The PDK used here is ASAP7 with modified .lib files: the timing, capacitance and power values were changed, while the .lef, .gds and wire RC files are unchanged. All results below are for the modified .lib, and differ from what the original PDK gives.

`src/rtl/sm83_bus_ctrl.sv`:
```
// SM83 external bus controller: runs the T1..T4 M-cycle sequence, drives the
// memory strobes and stretches T3 with wait states until ready or a timeout.
module sm83_bus_ctrl #(
   parameter int WAIT_LIMIT = 255
) (
   input  logic        clk,
   input  logic        rst,
   input  logic        cpu_req,
   input  logic        cpu_write,
   input  logic [15:0] cpu_addr,
   input  logic [7:0]  cpu_wdata,
   output logic [7:0]  cpu_rdata,
   output logic [1:0]  t_state,
   output logic        mc_done,
   output logic        bus_err,
   output logic [15:0] mem_addr,
   output logic [7:0]  mem_wdata,
   output logic        mem_rd,
   output logic        mem_wr,
   input  logic [7:0]  mem_rdata,
   input  logic        mem_ready
);

   typedef enum logic [1:0] {
      T1 = 2'd0,
      T2 = 2'd1,
      T3 = 2'd2,
      T4 = 2'd3
   } tstate_e;

   localparam logic [7:0] WAIT_MAX = 8'(WAIT_LIMIT);

   tstate_e     state_q, state_d;
   logic        req_q, req_d;
   logic        write_q, write_d;
   logic [15:0] addr_q, addr_d;
   logic [7:0]  wdata_q, wdata_d;
   logic [7:0]  wait_cnt_q, wait_cnt_d;
   logic        abort_q, abort_d;
   logic [7:0]  rdata_q, rdata_d;

   always_ff @(posedge clk or posedge rst) begin
      if (rst) begin
         state_q    <= T1;
         req_q      <= 1'b0;
         write_q    <= 1'b0;
         addr_q     <= 16'h0000;
         wdata_q    <= 8'h00;
         wait_cnt_q <= 8'h00;
         abort_q    <= 1'b0;
         rdata_q    <= 8'h00;
      end else begin
         state_q    <= state_d;
         req_q      <= req_d;
         write_q    <= write_d;
         addr_q     <= addr_d;
         wdata_q    <= wdata_d;
         wait_cnt_q <= wait_cnt_d;
         abort_q    <= abort_d;
         rdata_q    <= rdata_d;
      end
   end

   always_comb begin
      state_d    = state_q;
      req_d      = req_q;
      write_d    = write_q;
      addr_d     = addr_q;
      wdata_d    = wdata_q;
      wait_cnt_d = wait_cnt_q;
      abort_d    = abort_q;
      rdata_d    = rdata_q;
      unique case (state_q)
         T1: begin
            // The core's request is captured only here; it is ignored elsewhere.
            state_d    = T2;
            req_d      = cpu_req;
            write_d    = cpu_write;
            addr_d     = cpu_addr;
            wdata_d    = cpu_wdata;
            wait_cnt_d = 8'h00;
            abort_d    = 1'b0;
         end
         T2: begin
            state_d = T3;
         end
         T3: begin
            if (!req_q || mem_ready) begin
               state_d = T4;
               if (req_q && !write_q) begin
                  rdata_d = mem_rdata;
               end
            end else if (wait_cnt_q < WAIT_MAX) begin
               wait_cnt_d = wait_cnt_q + 8'd1;
            end else begin
               // Timeout: abandon the access; a read returns open-bus FF.
               state_d = T4;
               abort_d = 1'b1;
               if (!write_q) begin
                  rdata_d = 8'hFF;
               end
            end
         end
         T4: begin
            state_d    = T1;
            wait_cnt_d = 8'h00;
         end
         default: begin
            state_d = T1;
         end
      endcase
   end

   // Strobes and handshake decode purely from registered state, never mem_ready.
   assign t_state   = state_q;
   assign mc_done   = (state_q == T4);
   assign bus_err   = (state_q == T4) && abort_q;
   assign mem_rd    = req_q && !write_q && ((state_q == T2) || (state_q == T3));
   assign mem_wr    = req_q && write_q && (state_q == T3);
   assign mem_addr  = addr_q;
   assign mem_wdata = wdata_q;
   assign cpu_rdata = rdata_q;

endmodule

```
`config.mk`:
```
export PLATFORM = asap7
export DESIGN_NAME = sm83_bus_ctrl
export DESIGN_NICKNAME = d
export VERILOG_FILES = /design/src/rtl/sm83_bus_ctrl.sv
export SDC_FILE = /design/constraint.sdc
export NUM_CORES = 1
export LEC_CHECK = 0
export BC_NLDM_LIB_FILES = /design/modified/asap7sc7p5t_AO_RVT_FF_nldm_211120.lib /design/modified/asap7sc7p5t_INVBUF_RVT_FF_nldm_220122.lib /design/modified/asap7sc7p5t_OA_RVT_FF_nldm_211120.lib /design/modified/asap7sc7p5t_SIMPLE_RVT_FF_nldm_211120.lib /design/modified/asap7sc7p5t_SEQ_RVT_FF_nldm_220123.lib
export BUFFER_PORTS_ARGS = -buffer_cell BUFx3_ASAP7_75t_R
export CORE_ASPECT_RATIO = 0.5
export CORE_MARGIN = 1
export CORE_UTILIZATION = 30
export CORNER = BC
export CTS_CLUSTER_SIZE = 24
export DETAILED_ROUTE_END_ITERATION = 8
export HOLD_SLACK_MARGIN = 8.0
export PLACE_DENSITY = 0.64
export SLEW_MARGIN = 10
export SYNTH_ARGS = -nofsm -noshare
export SYNTH_HDL_FRONTEND = slang
export SYNTH_SLANG_ARGS = --single-unit
```
`constraint.sdc`:
```
# times in ps, capacitances in fF
create_clock -name clk -period 190 [get_ports clk]
set_input_delay 38 -clock clk [delete_from_list [all_inputs] [get_ports clk]]
set_output_delay 38 -clock clk [all_outputs]
set_load 2 [all_outputs]
```
`asap7_excerpts/config.mk`:
```
# From asap7/config.mk (excerpt)
# A value set with ?= is a default, which the design's own settings replace.
export DONT_USE_CELLS          = *x1p*_ASAP7* *xp*_ASAP7*
export DONT_USE_CELLS          += SDF* ICG*
export MIN_ROUTING_LAYER       ?= M2
export MIN_CLK_ROUTING_LAYER   ?= M4
export MAX_ROUTING_LAYER       ?= M7
```
`asap7_excerpts/tech.lef`:
```
# From asap7/lef/asap7_tech_1x_201209.lef (excerpt)
LAYER M1
  TYPE ROUTING ;
  DIRECTION VERTICAL ;
  PITCH 0.036 ;
  WIDTH 0.018 ;
END M1
LAYER M2
  TYPE ROUTING ;
  DIRECTION HORIZONTAL ;
  WIDTH 0.018 ;
  PITCH 0.045 0.036 ;
END M2
LAYER M3
  TYPE ROUTING ;
  DIRECTION VERTICAL ;
  PITCH 0.036 ;
  WIDTH 0.018 ;
END M3
LAYER M4
  TYPE ROUTING ;
  DIRECTION HORIZONTAL ;
  PITCH 0.048 ;
  WIDTH 0.024 ;
END M4
LAYER M5
  TYPE ROUTING ;
  DIRECTION VERTICAL ;
  PITCH 0.048 ;
  WIDTH 0.024 ;
END M5
LAYER M6
  TYPE ROUTING ;
  DIRECTION HORIZONTAL ;
  PITCH 0.064 ;
  WIDTH 0.032 ;
END M6
LAYER M7
  TYPE ROUTING ;
  DIRECTION VERTICAL ;
  PITCH 0.064 ;
  WIDTH 0.032 ;
  TYPE ROUTING ;
  DIRECTION VERTICAL ;
END M7
# From asap7/lef/asap7sc7p5t_28_R_1x_220121a.lef (excerpt)
SITE asap7sc7p5t
  CLASS CORE ;
  SIZE 0.054 BY 0.270 ;
END asap7sc7p5t
```
`asap7_excerpts/setRC.tcl`:
```
# From asap7/setRC.tcl (excerpt)
# Resistance in kohm and capacitance in fF, per um of wire. Final timing uses extracted values instead.
set_layer_rc -layer M2 -resistance 4.62311E-02 -capacitance 1.84542E-01
set_layer_rc -layer M3 -resistance 3.63251E-02 -capacitance 1.53955E-01
set_layer_rc -layer M4 -resistance 2.03083E-02 -capacitance 1.89434E-01
set_layer_rc -layer M5 -resistance 1.93005E-02 -capacitance 1.71593E-01
set_layer_rc -layer M6 -resistance 1.18619E-02 -capacitance 1.76146E-01
set_layer_rc -layer M7 -resistance 1.25311E-02 -capacitance 1.47030E-01
set_wire_rc -signal -resistance 3.23151E-02 -capacitance 1.73323E-01
set_wire_rc -clock -resistance 5.13971E-02 -capacitance 1.44549E-01
```
`asap7_excerpts/modified/cells.lib`:
```
/* modified .lib (not the original values) */
/* An excerpt, not the whole library; the values are the modified ones that the flow read. It holds,
   for a selection of cell families, the type with the most total area after synthesis of run 1. It
   also covers part of the worst setup path after synthesis of run 1. Some of that path's arcs have
   their delay table, with only the index points near the path's slews and loads. The other tables
   are samples, cut to their first index points. All files have the units and conditions of the
   first. Other cells, attributes and tables are omitted. */
/* /design/modified/asap7sc7p5t_AO_RVT_FF_nldm_211120.lib (modified) */
library (asap7sc7p5t_AO_RVT_FF_nldm_211120) {
  delay_model : table_lookup;
  capacitive_load_unit (1,ff);
  leakage_power_unit : "1pW";
  time_unit : "1ps";
  voltage_unit : "1V";
  nom_voltage : 0.77;
  lu_table_template (delay_template_7x7_x1) {
    variable_1 : input_net_transition;
    variable_2 : total_output_net_capacitance;
  }
  cell (AO31x2_ASAP7_75t_R) {
    area : 0.23328;
    leakage_power () {
      value : 243.781;
    }
    pin (Y) {
      direction : output;
      function : "(A1 * A2 * A3) + (B)";
      max_capacitance : 92.16;
      timing () {
        related_pin : "A1";
        timing_sense : positive_unate;
        timing_type : combinational;
        cell_rise (delay_template_7x7_x1) {
          index_1 ("5, 10, 20");
          index_2 ("1.44, 2.88");
          values ( \
            "11.0624, 12.9005", \
            "12.0682, 13.9066", \
            "13.8548, 15.6948" \
          );
        }
      }
    }
    pin (A1) {
      direction : input;
      capacitance : 0.976922;
    }
    pin (A2) {
      direction : input;
      capacitance : 0.914559;
    }
    pin (A3) {
      direction : input;
      capacitance : 0.906604;
    }
    pin (B) {
      direction : input;
      capacitance : 0.786817;
    }
  }
}
/* /design/modified/asap7sc7p5t_INVBUF_RVT_FF_nldm_220122.lib (modified) */
library (asap7sc7p5t_INVBUF_RVT_FF_nldm_211120) {
  lu_table_template (delay_template_7x7_x1) {
    variable_1 : input_net_transition;
    variable_2 : total_output_net_capacitance;
  }
  cell (BUFx2_ASAP7_75t_R) {
    area : 0.0729;
    leakage_power () {
      value : 93.9369;
    }
    pin (Y) {
      direction : output;
      function : "A";
      max_capacitance : 92.16;
      timing () {
        related_pin : "A";
        timing_sense : positive_unate;
        timing_type : combinational;
        cell_rise (delay_template_7x7_x1) {
          index_1 ("5, 10, 20");
          index_2 ("1.44, 2.88, 5.76");
          values ( \
            "8.46978, 9.99623, 12.703", \
            "9.4875, 11.0101, 13.7184", \
            "11.2911, 12.8041, 15.5056" \
          );
        }
      }
    }
    pin (A) {
      direction : input;
      capacitance : 0.663598;
    }
  }
  cell (INVx1_ASAP7_75t_R) {
    area : 0.04374;
    leakage_power () {
      value : 49.5766;
    }
    pin (Y) {
      direction : output;
      function : "!A";
      max_capacitance : 46.08;
    }
    pin (A) {
      direction : input;
      capacitance : 0.60167;
    }
  }
  cell (INVx2_ASAP7_75t_R) {
    area : 0.05832;
    pin (Y) {
      direction : output;
      function : "!A";
      max_capacitance : 92.16;
      timing () {
        related_pin : "A";
        timing_sense : negative_unate;
        timing_type : combinational;
        cell_rise (delay_template_7x7_x1) {
          index_1 ("10, 20, 40");
          index_2 ("2.88, 5.76, 11.52");
          values ( \
            "5.45873, 7.89146, 12.7769", \
            "7.20826, 10.1369, 15.0201", \
            "9.5687, 13.5425, 19.4198" \
          );
        }
      }
    }
    pin (A) {
      direction : input;
      capacitance : 1.162;
    }
  }
}
/* /design/modified/asap7sc7p5t_OA_RVT_FF_nldm_211120.lib (modified) */
library (asap7sc7p5t_OA_RVT_FF_nldm_211120) {
  lu_table_template (delay_template_7x7_x1) {
    variable_1 : input_net_transition;
    variable_2 : total_output_net_capacitance;
  }
  power_lut_template (power_template_7x7_x1) {
    variable_1 : input_transition_time;
    variable_2 : total_output_net_capacitance;
  }
  cell (OA21x2_ASAP7_75t_R) {
    area : 0.10206;
    leakage_power () {
      value : 114.841;
    }
    pin (Y) {
      direction : output;
      function : "(A1 * B) + (A2 * B)";
      max_capacitance : 92.16;
      timing () {
        related_pin : "A1";
        timing_sense : positive_unate;
        timing_type : combinational;
        cell_rise (delay_template_7x7_x1) {
          index_1 ("5, 10, 20");
          index_2 ("1.44, 2.88, 5.76");
          values ( \
            "12.4663, 14.4833, 17.9383", \
            "13.6311, 15.6486, 19.1009", \
            "15.8645, 17.8612, 21.3065" \
          );
        }
      }
      internal_power () {
        related_pin : "B";
        when : "(!A1 * A2)";
        rise_power (power_template_7x7_x1) {
          index_1 ("5, 10");
          index_2 ("1.44, 2.88");
          values ( \
            "0.369237, 0.386324", \
            "0.359204, 0.375157" \
          );
        }
      }
    }
    pin (A1) {
      direction : input;
      capacitance : 0.624541;
    }
    pin (A2) {
      direction : input;
      capacitance : 0.654975;
    }
    pin (B) {
      direction : input;
      capacitance : 0.642684;
    }
  }
}
/* /design/modified/asap7sc7p5t_SIMPLE_RVT_FF_nldm_211120.lib (modified) */
library (asap7sc7p5t_SIMPLE_RVT_FF_nldm_250407) {
  lu_table_template (delay_template_7x7) {
    variable_1 : input_net_transition;
    variable_2 : total_output_net_capacitance;
  }
  power_lut_template (power_template_7x7) {
    variable_1 : input_transition_time;
    variable_2 : total_output_net_capacitance;
  }
  cell (AND2x2_ASAP7_75t_R) {
    area : 0.08748;
    cell_leakage_power : 101.442;
    leakage_power () {
      value : 101.442;
    }
    pin (Y) {
      direction : output;
      function : "(A * B)";
      max_capacitance : 92.16;
    }
    pin (A) {
      direction : input;
      capacitance : 0.475043;
    }
    pin (B) {
      direction : input;
      capacitance : 0.484689;
    }
  }
  cell (AND3x1_ASAP7_75t_R) {
    area : 0.08748;
    pin (Y) {
      direction : output;
      function : "(A * B * C)";
      max_capacitance : 46.08;
      timing () {
        related_pin : "C";
        timing_sense : positive_unate;
        timing_type : combinational;
        cell_rise (delay_template_7x7) {
          index_1 ("5, 10");
          index_2 ("0.72, 1.44, 2.88, 5.76");
          values ( \
            "10.7947, 12.4358, 15.2406, 20.2801", \
            "11.2165, 12.8547, 15.6611, 20.6958" \
          );
        }
      }
    }
    pin (A) {
      direction : input;
      capacitance : 0.54879;
    }
    pin (B) {
      direction : input;
      capacitance : 0.514455;
    }
    pin (C) {
      direction : input;
      capacitance : 0.54215;
    }
  }
  cell (NAND2x1_ASAP7_75t_R) {
    area : 0.08748;
    cell_leakage_power : 94.9296;
    leakage_power () {
      value : 94.9296;
    }
    pin (Y) {
      direction : output;
      function : "(!A) + (!B)";
      max_capacitance : 46.08;
      timing () {
        related_pin : "A";
        timing_sense : negative_unate;
        timing_type : combinational;
        cell_rise (delay_template_7x7) {
          index_1 ("5, 10, 20");
          index_2 ("0.72, 1.44");
          values ( \
            "4.03257, 5.07374", \
            "4.88487, 5.93226", \
            "6.39304, 7.63927" \
          );
        }
      }
      internal_power () {
        related_pin : "B";
        rise_power (power_template_7x7) {
          index_1 ("5, 10, 20");
          index_2 ("0.72, 1.44");
          values ( \
            "0.32892, 0.359616", \
            "0.299994, 0.326626", \
            "0.289768, 0.3057" \
          );
        }
      }
    }
    pin (A) {
      direction : input;
      capacitance : 1.03582;
    }
    pin (B) {
      direction : input;
      capacitance : 1.03733;
    }
  }
  cell (NOR2x1_ASAP7_75t_R) {
    area : 0.08748;
    cell_leakage_power : 52.2951;
    leakage_power () {
      value : 52.2951;
    }
    pin (Y) {
      direction : output;
      function : "(!A * !B)";
      max_capacitance : 46.08;
      timing () {
        related_pin : "A";
        timing_sense : negative_unate;
        timing_type : combinational;
        cell_rise (delay_template_7x7) {
          index_1 ("5, 10, 20");
          index_2 ("0.72, 1.44, 2.88");
          values ( \
            "6.31528, 8.07355, 11.5125", \
            "7.44964, 9.26403, 12.7202", \
            "8.91106, 11.0743, 14.9147" \
          );
        }
      }
    }
    pin (A) {
      direction : input;
      capacitance : 0.904235;
    }
    pin (B) {
      direction : input;
      capacitance : 0.916478;
    }
  }
  cell (OR2x2_ASAP7_75t_R) {
    area : 0.08748;
    pin (Y) {
      direction : output;
      function : "(A) + (B)";
      max_capacitance : 92.16;
      timing () {
        related_pin : "B";
        timing_sense : positive_unate;
        timing_type : combinational;
        cell_rise (delay_template_7x7) {
          index_1 ("5, 10, 20");
          index_2 ("1.44, 2.88, 5.76");
          values ( \
            "7.30253, 8.57158, 10.8074", \
            "8.12322, 9.38984, 11.6284", \
            "9.62242, 10.8876, 13.1273" \
          );
        }
      }
    }
    pin (A) {
      direction : input;
      capacitance : 0.620049;
    }
    pin (B) {
      direction : input;
      capacitance : 0.617805;
    }
  }
  cell (OR3x1_ASAP7_75t_R) {
    area : 0.08748;
    cell_leakage_power : 88.8242;
    leakage_power () {
      value : 88.8242;
    }
    pin (Y) {
      direction : output;
      function : "(A) + (B) + (C)";
      max_capacitance : 46.08;
    }
    pin (A) {
      direction : input;
      capacitance : 0.705991;
    }
    pin (B) {
      direction : input;
      capacitance : 0.662242;
    }
    pin (C) {
      direction : input;
      capacitance : 0.697969;
    }
  }
  cell (TIEHIx1_ASAP7_75t_R) {
    area : 0.04374;
    cell_leakage_power : 0.916737;
    leakage_power () {
      value : 0.916737;
    }
    pin (H) {
      direction : output;
      function : "1";
    }
  }
}
/* /design/modified/asap7sc7p5t_SEQ_RVT_FF_nldm_220123.lib (modified) */
library (asap7sc7p5t_SEQ_RVT_FF_nldm_220123) {
  lu_table_template (delay_template_7x7) {
    variable_1 : input_net_transition;
    variable_2 : total_output_net_capacitance;
  }
  power_lut_template (passive_power_template_7x1) {
    variable_1 : input_transition_time;
  }
  cell (DFFASRHQNx1_ASAP7_75t_R) {
    area : 0.37908;
    leakage_power () {
      value : 165.884;
    }
    pin (QN) {
      direction : output;
      function : "IQN";
      max_capacitance : 46.08;
      timing () {
        related_pin : "CLK";
        timing_sense : non_unate;
        timing_type : rising_edge;
        cell_fall (delay_template_7x7) {
          index_1 ("5, 10");
          index_2 ("1.44, 2.88, 5.76");
          values ( \
            "37.6099, 43.4836, 52.4426", \
            "39.0394, 44.9139, 53.8702" \
          );
        }
      }
    }
    pin (CLK) {
      direction : input;
      capacitance : 0.392459;
      internal_power () {
        when : "(!D * !RESETN * !SETN * !QN)";
        rise_power (passive_power_template_7x1) {
          index_1 ("5, 10, 20");
          values ( \
            "0.625515, 0.616464, 0.607698" \
          );
        }
      }
    }
    pin (D) {
      direction : input;
      capacitance : 0.486275;
    }
    pin (RESETN) {
      direction : input;
      capacitance : 0.626269;
    }
    pin (SETN) {
      direction : input;
      capacitance : 0.908279;
    }
    ff (IQN,IQNN) {
      clear : "!SETN";
      clocked_on : "CLK";
      next_state : "!D";
      preset : "!RESETN";
    }
  }
}
```
Results with the modified .lib:
* Yosys cells after proc, flatten, opt, wreduce, memory -nomap -nowiden
Cells that the tools add are included.
** Storage, ports and cells
- RAM bits :: 0
- Output and inout port bits :: 38
- Memories kept :: 0
- Memory bits (read-only) :: 0
- Bits in latches :: 0
- Word-level logic and storage cells :: 49
- Input port bits :: 37
- Bits in registers :: 45
** Cells by class
- Muxes and demuxes :: 13
- Shift-type cells :: 0
- $add $sub $neg :: 1
- Bitwise logic cells :: 0
- Multiply operators :: 0
- Equality and inequality tests :: 10
- Divide/modulo/power cells :: 0
- Reduce and logical (&&, ||, !) cells :: 16
- Order comparisons :: 1
** Operator list (number)
- two-way mux 8 bit :: 6
- one-hot mux 8 bit (2 select lines) :: 1
- adder 8 x 1 -> 8 bit, second input constant :: 1
- < comparator 8 bit, second input constant :: 1
- inequality test 2 bit, second input constant :: 4
- one-hot mux 2 bit (4 select lines) :: 1
- AND reduction 3 bit :: 2
- logical AND 1 bit :: 5
- == test 2 bit, second input constant :: 2
- two-way mux 2 bit :: 2
- inequality test 2 x 1 -> 1 bit, second input constant :: 2
- AND reduction 4 bit :: 1
- nonzero test 2 bit :: 2
- inequality test 3 bit, second input constant :: 1
- == test 2 x 1 -> 1 bit, second input constant :: 1
- zero test 1 bit :: 2
- zero test 2 bit :: 1
- logical OR 1 bit :: 2
- two-way mux 1 bit :: 2
- one-hot mux 1 bit (2 select lines) :: 1
- OR reduction 2 bit :: 1

* Logic depth before layout (Yosys ltp)
Gate-level depths: netlist of run 1.
- Word-level depth :: 4
- Gate-level depth with buffers :: 7
- Gate-level depth less buffers :: 4

* Worst setup path before layout of run 1
No wires, ideal clock.
- Path kind :: reg-to-output
- Start :: register state_q[0], in the netlist t_state[0]
- End :: output mem_rd
- Path buffers :: 1
- Data required time :: 152.0 ps
- Stages on the path, launching flop included :: 6
- Setup slack :: 47.8 ps
- Arrival :: 104.2 ps
- Cells stage by stage :: DFFASRHQNx1 INVx2 AND2x2 OR2x2 BUFx2 AND3x1
** On the way
- Cells in the longest elaborated chain, start to end :: 3
- Elaborated cells between the ends (all ways) :: 4
- Those cells by class :: eq/ne: 2; reduce/logical: 2
** RTL lines
- start: declaration :: line 33 : tstate_e state_q, state_d;
- start signal: assignment :: line 53 : state_q <= state_d;
- == test 2 x 1 -> 1 bit / == test 2 bit (equally long branches) :: line 118 : assign mem_rd = req_q && !write_q && ((state_q == T2) || (state_q == T3));
- logical OR 1 bit (*) :: line 118
- logical AND 1 bit (*) :: line 118
- end: declaration :: line 18 : output logic mem_rd,
Every way passes the cells marked *; elsewhere a longest branch is shown, timed or not.

* Worst setup path after layout of run 1
- Start :: register state_q[1], in the netlist t_state[1]
- End :: output mem_rd
The elaborated chain is that of the path after synthesis.

* Use of the excerpt's cells after synthesis of run 1
** Instances and area
- DFFASRHQNx1 :: number 45, total area 17.059 sq um
- OA21x2 :: number 36, total area 3.674 sq um
- NAND2x1 :: number 28, total area 2.449 sq um
- INVx1 :: number 46, total area 2.012 sq um
- OR3x1 :: number 10, total area 0.875 sq um
- NOR2x1 :: number 9, total area 0.787 sq um
- BUFx2 :: number 10, total area 0.729 sq um
- AO31x2 :: number 2, total area 0.467 sq um
- AND2x2 :: number 5, total area 0.437 sq um
- INVx2 :: number 2, total area 0.117 sq um
- AND3x1 :: number 1, total area 0.087 sq um
- OR2x2 :: number 1, total area 0.087 sq um
- TIEHIx1 :: number 1, total area 0.044 sq um
- other types (12) :: number 25, total area 2.683 sq um
- all cells :: number 221, total area 31.507 sq um

* Cell delays on the worst setup path before layout of run 1
No wires, ideal clock.
** Start of the path
- Path kind :: reg-to-output
- Clock arrival at the launching flip-flop :: 0.0 ps
** Arcs
- DFFASRHQNx1 :: pins CLK to QN, edge in and out rise to fall, input slew 0.0 ps, fanout 6, output load 5.17 fF, arc delay 49.2 ps
- INVx2 :: pins A to Y, edge in and out fall to rise, input slew 35.1 ps, fanout 6, output load 5.48 fF, arc delay 12.3 ps
- AND2x2 :: pins A to Y, edge in and out rise to rise, input slew 15.4 ps, fanout 5, output load 2.68 fF, arc delay 11.8 ps
- OR2x2 :: pins B to Y, edge in and out rise to rise, input slew 7.6 ps, fanout 1, output load 0.66 fF, arc delay 7.1 ps
- BUFx2 :: pins A to Y, edge in and out rise to rise, input slew 3.1 ps, fanout 5, output load 3.24 fF, arc delay 10.0 ps
- AND3x1 :: pins C to Y, edge in and out rise to rise, input slew 8.4 ps, fanout 1, output load 2.00 fF, arc delay 13.8 ps
** At the end point
- Arrival :: 104.2 ps
- Data required time :: 152.0 ps
- Setup slack :: 47.8 ps

Results with the modified .lib:
==> metrics.md, run 1 <==
| Metric | Value |
|---|---|
| Worst min-delay path category | `in2reg` |
| Area of the mapped netlist | `31.5 um^2` |
| Final Cycle Share | `94.5%` |
| CTS tree | `done` |
| Synthesized area per cell | `0.143 um^2` |
| Routability cong. | `0.538` |
| GRT Overall Usage | `5.25%` |
| Number of resized instances in the post-cts repair step | `0` |
| Finish-stage setup viols | `0` |
| Crit path max fanout | `10` |
| Critical path launch point type | `flop` |
| Fmax | `5.57 GHz` |
| Critical path start-end classification | `reg2out` |
| Reg-to-Reg Start | `wait_cnt_q[0]` |
| Critical path data required time | `152 ps` |
| H-tree levels | `2` |
| Via count of the first global-routing pass | `2269` |
| Total Power Consumption | `2.57 mW` |
| Unique masters post-synth | `25` |
| Status | `finished clean` |
| Most used routing layer | `M3` |
| Ordered list of cells on the worst path | `INVx2 > AND2x2 > OR2x2 > AND3x1 > BUFx3` |
| Clock input transition at the sequential cells of the worst setup and hold paths | `13 ps` |
| I/O Pins | `75` |
| Util after Layout | `41.2%` |
| Die Y | `9.25 um` |
| Predominant post-synthesis flop cell | `DFFASRHQNx1` |
| Fraction of final layout cells sized beyond drive strength 1 | `39.9%` |
| Post-synthesis to final-layout area growth | `32.5%` |
| Pins over their slew limit | `0` |
| Final Critical Period | `180 ps` |
| Routed wirelength normalized by instance count | `1.63 um` |
| Data arrival time of the critical path | `142 ps` |
| Port-buffer cells | `74` |
| Leading post-synthesis cells by instance count | `INVx1 (46), DFFASRHQNx1 (45), OA21x2 (36)` |
| Row count | `26` |
| Hpwl dp | `487 um` |
| Unrepaired setup endpoints after global routing | `no` |
| Relative max-transition margin | `81.0%` |
| First-pass GRT wire length | `1.02 mm` |
| Die Wd | `16.5 um` |
| Number of antenna cells inserted | `0` |
| Power per cell area | `61500 nW/um^2` |
| TritonCTS Buffers | `5` |
| Routed via count divided by cell count | `6.07` |
| Final #Nets | `374` |
| Cell taking the most area after synthesis | `DFFASRHQNx1` |
| # DRC | `0` |
| Longest individual stage delay on the worst path | `58 ps` |
| Top delay family on crit path | `flip-flops` |
| Start point of the critical path | `t_state[1]` |
| GRT Residual Overflow | `0` |
| Grt M3 use | `10.8%` |
| Share of the yosys chip area belonging to registers | `54.1%` |
| Number of hold buffers added after CTS | `0` |
| Number of placed instances with taps included | `382` |
| Total wire length after detailed routing | `634 um` |
| Maximum number of pins on one net before global-route repair | `53` |
| Slew @ Worst Pin | `60.8 ps` |
| Starting utilization of the core area | `31.1%` |
| Total of max-cap violations | `0` |
| Endpoint kind of the worst setup timing path | `primary output` |
| Count leader, synth | `INVx1` |
| Register bit total from synthesis | `45` |
| Clock tree root driver cell | `BUFx4` |
| Sinks on the clock net | `45` |
| Static leakage | `22.7 nW` |
| Final cell count without fillers | `390` |
| Floorplan die area | `153 um^2` |
| Clock buffer depth | `2` |
| Post-CTS setup repair buffer count | `0` |
| Min-delay src | `cpu_addr[2]` |
| Buffers & Inverters on Critical Path | `2` |
| Post-detailed-route count of antenna-violating nets | `0` |
| Clock skew after layout | `2.12 ps` |
| Number of DRC markers after the initial detailed-route iteration | `29` |
| Later-pin clock latency in the skew report | `28 ps` |
| Area share of the leading cell type in the synthesized netlist | `54.1%` |
| Sum of negative setup slack | `0 ps` |
| Area after detailed placement | `40.8 um^2` |
| M2 global-route usage | `10.1%` |
| Critical path's slowest cell | `DFFASRHQNx1` |
| Final-report hold violation count | `0` |
| Area of the core | `101 um^2` |
| Post-route cell area | `41.7 um^2` |
| Instance count of the mapped netlist | `221` |
| Vias post-DR | `2366` |
| Share of flip-flops with an asynchronous set or reset after synthesis | `100%` |
| Number of detailed-routing iterations run before antenna repair | `2` |
| IR drop worst, VDD | `9.08 mV` |
| Ranking of synthesized cells by area | `DFFASRHQNx1 (54%), OA21x2 (12%), NAND2x1 (7.8%)` |
| M4 capacity usage during global routing | `1.88%` |
| Yosys Warn Count | `1` |
[layout by cell type (no fill, tap or decap), types with 5 or more instances in the layout]
master and n:
BUFx3 76, INVx1 46, DFFASRHQNx1 45, TIEHIx1 45, OA21x2 36, NAND2x1 28
OR3x1 10, NOR2x1 9, AND2x2 5, AO21x1 5, BUFx4 5
[path summary, 6_finish.rpt]
path	cells after the start	endpoint	slack (ps)
setup / recovery	5	mem_rd	10
hold / removal	2	mem_addr[2]	17
setup reg to reg	4	cpu_rdata[1]	45
hold reg to reg	1	abort_q	36
max in group asynchronous	3	mem_wdata[4]	152
min in group asynchronous	3	cpu_rdata[3]	21
[registers in the layout (all words and copies together), names as in the netlist]
signal,count
cpu_rdata,8
t_state,2
mem_wdata,8
wait_cnt_q,8
write_q,1
req_q,1
mem_addr,16
abort_q,1
[power by group]
part,switching [mW],internal [mW],leakage [nW]
registers,0.115,1.05,4.64
logic,0.427,0.724,17.2
clock network,0.105,0.143,0.831
[layout make-up]
type	count	area [um^2]
fillers	520	59.5
flip-flops and latches	45	17.1
multi-input cells	115	11.4
repair buffers	77	6.79
inverters	48	2.13
tie cells	45	1.97
well taps	52	1.52
clock buffers	6	0.744
clock inverters	2	0.160
[through the flow]
stage               hold slack (ps)  setup WS (ps)
floorplan                      32.7           47.8
global placement               34.1           44.1
detailed placement             35.7           42.4
CTS                            16.2           11.1
global route                   14.9           7.19
finish                         16.7           10.5
[logic make-up (layout without fill, tap and decap cells)]
logic type	count (synthesis)	after routing	synth area share, %
other	1	45	0.139
DFF	45	45	54.1
AOI/OAI and AO/OA	49	49	16.9
and+or+nand+nor	66	66	19.2
buffers and inverters	60	133	9.63
[metal layers]
layer  up-vias  wire length (um)
M3         162               322
M7           -                 0
M4          69                48
M1         885                 -
M5           0                52
M6           0                 0
M2        1250               211
Power figures use the tool's default switching activity.
==> run 2: changes to the inputs <==
--- a/config.mk
+++ b/config.mk
@@ -8,12 +8,13 @@
 export BC_NLDM_LIB_FILES = /design/modified/asap7sc7p5t_AO_RVT_FF_nldm_211120.lib /design/modified/asap7sc7p5t_INVBUF_RVT_FF_nldm_220122.lib /design/modified/asap7sc7p5t_OA_RVT_FF_nldm_211120.lib /design/modified/asap7sc7p5t_SIMPLE_RVT_FF_nldm_211120.lib /design/modified/asap7sc7p5t_SEQ_RVT_FF_nldm_220123.lib
 export BUFFER_PORTS_ARGS = -buffer_cell BUFx3_ASAP7_75t_R
 export CORE_ASPECT_RATIO = 0.5
-export CORE_MARGIN = 1
+export CORE_MARGIN = 2
 export CORE_UTILIZATION = 30
 export CORNER = BC
 export CTS_CLUSTER_SIZE = 24
 export DETAILED_ROUTE_END_ITERATION = 8
 export HOLD_SLACK_MARGIN = 8.0
+export MAX_ROUTING_LAYER = M5
 export PLACE_DENSITY = 0.64
 export SLEW_MARGIN = 10
 export SYNTH_ARGS = -nofsm -noshare
Results with the modified .lib:
==> metrics.md, run 2 (synthesized netlist as in run 1, its figures left out) <==
| Metric | Value |
|---|---|
| Status | `finished clean` |
| Power per cell area | `61700 nW/um^2` |
| Final-report hold violation count | `0` |
| Clock skew after layout | `1.61 ps` |
| Most frequent cells in the layout | `BUFx3 (77), INVx1 (47), DFFASRHQNx1 (45), TIEHIx1 (45), OA21x2 (36)` |
| Fraction of final layout cells sized beyond drive strength 1 | `39.6%` |
| Number of placed instances with taps included | `382` |
| Static leakage | `22.6 nW` |
| Sinks on the clock net | `45` |
| Top delay family on crit path | `flip-flops` |
| # DRC | `0` |
| Total wire length after detailed routing | `711 um` |
| Worst min-delay path category | `in2reg` |
| Highest metal used | `M5` |
| Later-pin clock latency in the skew report | `27 ps` |
| Number of antenna cells inserted | `0` |
| Routability cong. | `0.575` |
| Worst slack, placed | `42.4 ps` |
| Post-detailed-route count of antenna-violating nets | `0` |
| Vias post-DR | `2335` |
| Number of DRC markers after the initial detailed-route iteration | `48` |
| Total Power Consumption | `2.57 mW` |
| Number of hold buffers added after CTS | `0` |
| Clock buffer depth | `2` |
| H-tree levels | `2` |
| Die Y | `11.2 um` |
| Maximum number of pins on one net before global-route repair | `53` |
| Relative max-transition margin | `69.8%` |
| Number of resized instances in the post-cts repair step | `0` |
| Slew @ Worst Pin | `96.7 ps` |
| Floorplan die area | `208 um^2` |
| Critical path data required time | `152 ps` |
| Post-synthesis to final-layout area growth | `32.4%` |
| Port-buffer cells | `74` |
| Routed wirelength normalized by instance count | `1.82 um` |
| Number of detailed-routing iterations run before antenna repair | `2` |
| Longest individual stage delay on the worst path | `57 ps` |
| CTS tree | `done` |
| Data arrival time of the critical path | `140 ps` |
| Final Critical Period | `178 ps` |
| TritonCTS Buffers | `5` |
| I/O Pins | `75` |
| IR drop worst, VDD | `9.01 mV` |
| Ordered list of cells on the worst path | `INVx2 > AND2x2 > OR2x2 > AND3x1 > BUFx3` |
| Most common library cell in the layout ignoring fill and taps | `BUFx3` |
| Critical path start-end classification | `reg2out` |
| Routed length on M2 | `223 um` |
| Via count of the first global-routing pass | `2261` |
| Sum of negative setup slack | `0 ps` |
| GRT Residual Overflow | `0` |
| Clock tree root driver cell | `BUFx4` |
| Finish-stage setup viols | `0` |
| Critical path launch point type | `flop` |
| Worst Slack Setup Final | `11.8 ps` |
| GRT Overall Usage | `5.43%` |
| Hpwl dp | `567 um` |
| Endpoint kind of the worst setup timing path | `primary output` |
| Util after Layout | `41.2%` |
| Final #Nets | `374` |
| Number of flip-flops under the largest register name | `16` |
| Routed via count divided by cell count | `5.99` |
| Unrepaired setup endpoints after global routing | `no` |
| Final cell count without fillers | `390` |
| First-pass GRT wire length | `1.10 mm` |
| Post-CTS setup repair buffer count | `0` |
| Critical path's slowest cell | `DFFASRHQNx1` |
| Buffers & Inverters on Critical Path | `2` |
| Area of the core | `101 um^2` |
| Row count | `26` |
| Die Wd | `18.5 um` |
| Fmax | `5.61 GHz` |
| Total of max-cap violations | `0` |
| Pins over their slew limit | `0` |
| M3 Wirelength | `347 um` |
| Final Cycle Share | `93.8%` |
| Starting utilization of the core area | `31.1%` |
| Detailed-routed wire length on M4 | `50 um` |
| Clock input transition at the sequential cells of the worst setup and hold paths | `11 ps` |
| Crit path max fanout | `10` |
run 2: cell types whose count changed in the layout (fill, tap and decap cells not counted), sizes merged:
cell | previous run | this run
INV | 50 | 49
BUF | 83 | 84
run 2: layout make-up:
class | count | area [um^2]
Clock buffer | 7 | 0.831
Clock inverter | 1 | 0.0437
Fill cell | 493 | 59.5
Inverter | 48 | 2.13
Multi-Input combinational cell | 115 | 11.4
Sequential cell | 45 | 17.1
Tap cell | 52 | 1.52
Tie cell | 45 | 1.97
Timing Repair Buffer | 77 | 6.79
run 2: stage by stage:
step / hold slack (ps) / cell area (um^2)
floorplan: 32.7 / 33.4
global placement: 35.2 / 40.8
detailed placement: 34.3 / 40.8
CTS: 16.8 / 41.7
global route: 15.2 / 41.7
finish: 17.5 / 41.7
run 2: metal layers:
| layer | up-vias | global-route usage, % |
|---|---|---|
| M7 | - | - |
| M6 | 0 | - |
| M5 | 0 | 3.05 |
| M4 | 80 | 1.90 |
| M3 | 121 | 8.61 |
| M2 | 1249 | 7.01 |
| M1 | 885 | - |
run 2: where the power goes:
| part | switching (mW) | total [mW] | internal (mW) | leakage (nW) |
|---|---|---|---|---|
| logic | 0.432 | 1.16 | 0.725 | 17.2 |
| clock network | 0.0985 | 0.247 | 0.149 | 0.753 |
| registers | 0.115 | 1.17 | 1.06 | 4.64 |
| total | 0.645 | 2.57 | 1.93 | 22.6 |
run 2: final timing paths:
check	to	depth (start not counted)	startpoint	slack [ps]
setup reg to reg	cpu_rdata[6]	4	t_state[0]	46
min in group asynchronous	cpu_rdata[4]	2	rst	27
max in group asynchronous	mem_wdata[1]	3	rst	115
setup / recovery	mem_rd	5	t_state[1]	12
hold reg to reg	abort_q	1	abort_q	35
hold / removal	write_q	2	cpu_write	17
==> run 3: changes to the inputs <==
==> constraint.sdc (replaced) <==
# times in ps, capacitances in fF
create_clock -name clk -period 206 [get_ports clk]
set_input_delay 41.2 -clock clk [delete_from_list [all_inputs] [get_ports clk]]
set_output_delay 41.2 -clock clk [all_outputs]
set_load 2 [all_outputs]
Results with the modified .lib:
==> metrics.md, run 3 (synthesized netlist as in run 1, its figures left out) <==
| Metric | Value |
|---|---|
| Clock buffer depth | `2` |
| Ordered list of cells on the worst path | `INVx2 > AND2x2 > OR2x2 > AND3x1 > BUFx3` |
| Crit path max fanout | `10` |
| GRT Residual Overflow | `0` |
| Final #Nets | `374` |
| Later-pin clock latency in the skew report | `27 ps` |
| Port-buffer cells | `74` |
| Most frequent cells in the layout | `BUFx3 (78), INVx1 (46), DFFASRHQNx1 (45), TIEHIx1 (45), OA21x2 (36)` |
| Sinks on the clock net | `45` |
| Clock skew after layout | `1.54 ps` |
| Clock input transition at the sequential cells of the worst setup and hold paths | `11 ps` |
| TritonCTS Buffers | `5` |
| Post-CTS setup repair buffer count | `0` |
| GRT Overall Usage | `5.41%` |
| Critical path launch point type | `flop` |
| Total wire length after detailed routing | `699 um` |
| Power per cell area | `56200 nW/um^2` |
| Die Y | `11.2 um` |
| Sum of negative setup slack | `0 ps` |
| Unrepaired setup endpoints after global routing | `no` |
| First-pass GRT wire length | `1.11 mm` |
| Routability cong. | `0.584` |
| Row count | `26` |
| Die Wd | `18.5 um` |
| Static leakage | `22.5 nW` |
| Slew @ Worst Pin | `73.9 ps` |
| Critical path's slowest cell | `DFFASRHQNx1` |
| Floorplan die area | `208 um^2` |
| Post-detailed-route count of antenna-violating nets | `0` |
| Hpwl dp | `562 um` |
| Final-report hold violation count | `0` |
| Endpoint kind of the worst setup timing path | `primary output` |
| CTS tree | `done` |
| Starting utilization of the core area | `31.1%` |
| Vias post-DR | `2270` |
| Data arrival time of the critical path | `139 ps` |
| Number of antenna cells inserted | `0` |
| Area of the core | `101 um^2` |
| Fmax | `5.55 GHz` |
| Clock tree root driver cell | `BUFx4` |
| Finish-stage setup viols | `0` |
| Final Cycle Share | `87.4%` |
| Most common library cell in the layout ignoring fill and taps | `BUFx3` |
| Number of resized instances in the post-cts repair step | `0` |
| Total of max-cap violations | `0` |
| Maximum number of pins on one net before global-route repair | `46` |
| Critical path data required time | `165 ps` |
| Via count of the first global-routing pass | `2228` |
| Routed via count divided by cell count | `5.82` |
| Total Power Consumption | `2.34 mW` |
| I/O Pins | `75` |
| # DRC | `0` |
| Pins over their slew limit | `0` |
| Number of DRC markers after the initial detailed-route iteration | `22` |
| Critical path start-end classification | `reg2out` |
| Worst min-delay path category | `in2reg` |
| Longest individual stage delay on the worst path | `58 ps` |
| Relative max-transition margin | `76.9%` |
| Status | `finished clean` |
| Final Critical Period | `180 ps` |
| Post-synthesis to final-layout area growth | `32.0%` |
| H-tree levels | `2` |
| Routed wirelength normalized by instance count | `1.79 um` |
| Fraction of final layout cells sized beyond drive strength 1 | `39.9%` |
| Number of flip-flops under the largest register name | `16` |
| Number of hold buffers added after CTS | `0` |
| IR drop worst, VDD | `9.13 mV` |
| Number of detailed-routing iterations run before antenna repair | `2` |
[run 3: changes by cell type in the layout (fill, tap and decap cells not counted)]
cell	previous run	this run
BUFx12	1	0
BUFx3	77	78
INVx2	2	3
INVx1	47	46
[run 3: cell type report]
class | instances | area (um^2)
Fill cell | 521 | 59.6
Tap cell | 52 | 1.52
Clock buffer | 7 | 0.685
Multi-Input combinational cell | 115 | 11.4
Clock inverter | 1 | 0.0583
Sequential cell | 45 | 17.1
Tie cell | 45 | 1.97
Inverter | 48 | 2.13
Timing Repair Buffer | 77 | 6.79
[run 3: metrics by stage]
stage / hold WS, ps / utilization (%) / std cells / setup slack (ps) / instance area, um^2
after floorplan: 32.7 / - / 265 / 60.6 / 33.4
after global placement: 34.0 / 40.3 / 382 / 56.7 / 40.8
after detailed placement: 34.0 / 40.3 / 382 / 55.8 / 40.8
after CTS: 20.1 / 41.1 / 390 / 25.6 / 41.6
after global routing: 19.1 / 41.1 / 390 / 19.8 / 41.6
final: 20.8 / 41.1 / 390 / 25.9 / 41.6
[run 3: path summary, 6_finish.rpt]
kind                                  start            to  slack [ps]  cells after the start
worst min register to register      abort_q       abort_q          35                      1
worst max register to register   t_state[1]   mem_addr[3]          53                      3
max in group asynchronous               rst  mem_wdata[5]         167                      3
worst max-delay path             t_state[1]        mem_rd          26                      5
worst min-delay path            cpu_addr[6]   mem_addr[6]          21                      2
min in group asynchronous               rst  cpu_rdata[7]          28                      3
[run 3: critical path: cells and delay by family (launching register included)]
| family | cells | cell delay [ps] |
|---|---|---|
| flops | 1 | 58 |
| buf+inv | 2 | 16 |
| simple gates | 3 | 37 |
[run 3: power by group]
part | switching, mW | internal, mW | total (mW) | leakage, nW
Clock | 0.0879 | 0.106 | 0.194 | 0.601
Combinational | 0.396 | 0.669 | 1.07 | 17.2
Sequential | 0.105 | 0.973 | 1.08 | 4.64
[run 3: metal layers]
metal  vias up  routed length (um)  GRT usage (%)
M1         885                   -              -
M2        1186                 214           7.29
M3         126                 356           8.89
M4          73                  51           1.58
M5           0                  77           2.59
M6           0                   0              -
M7           -                   0              -
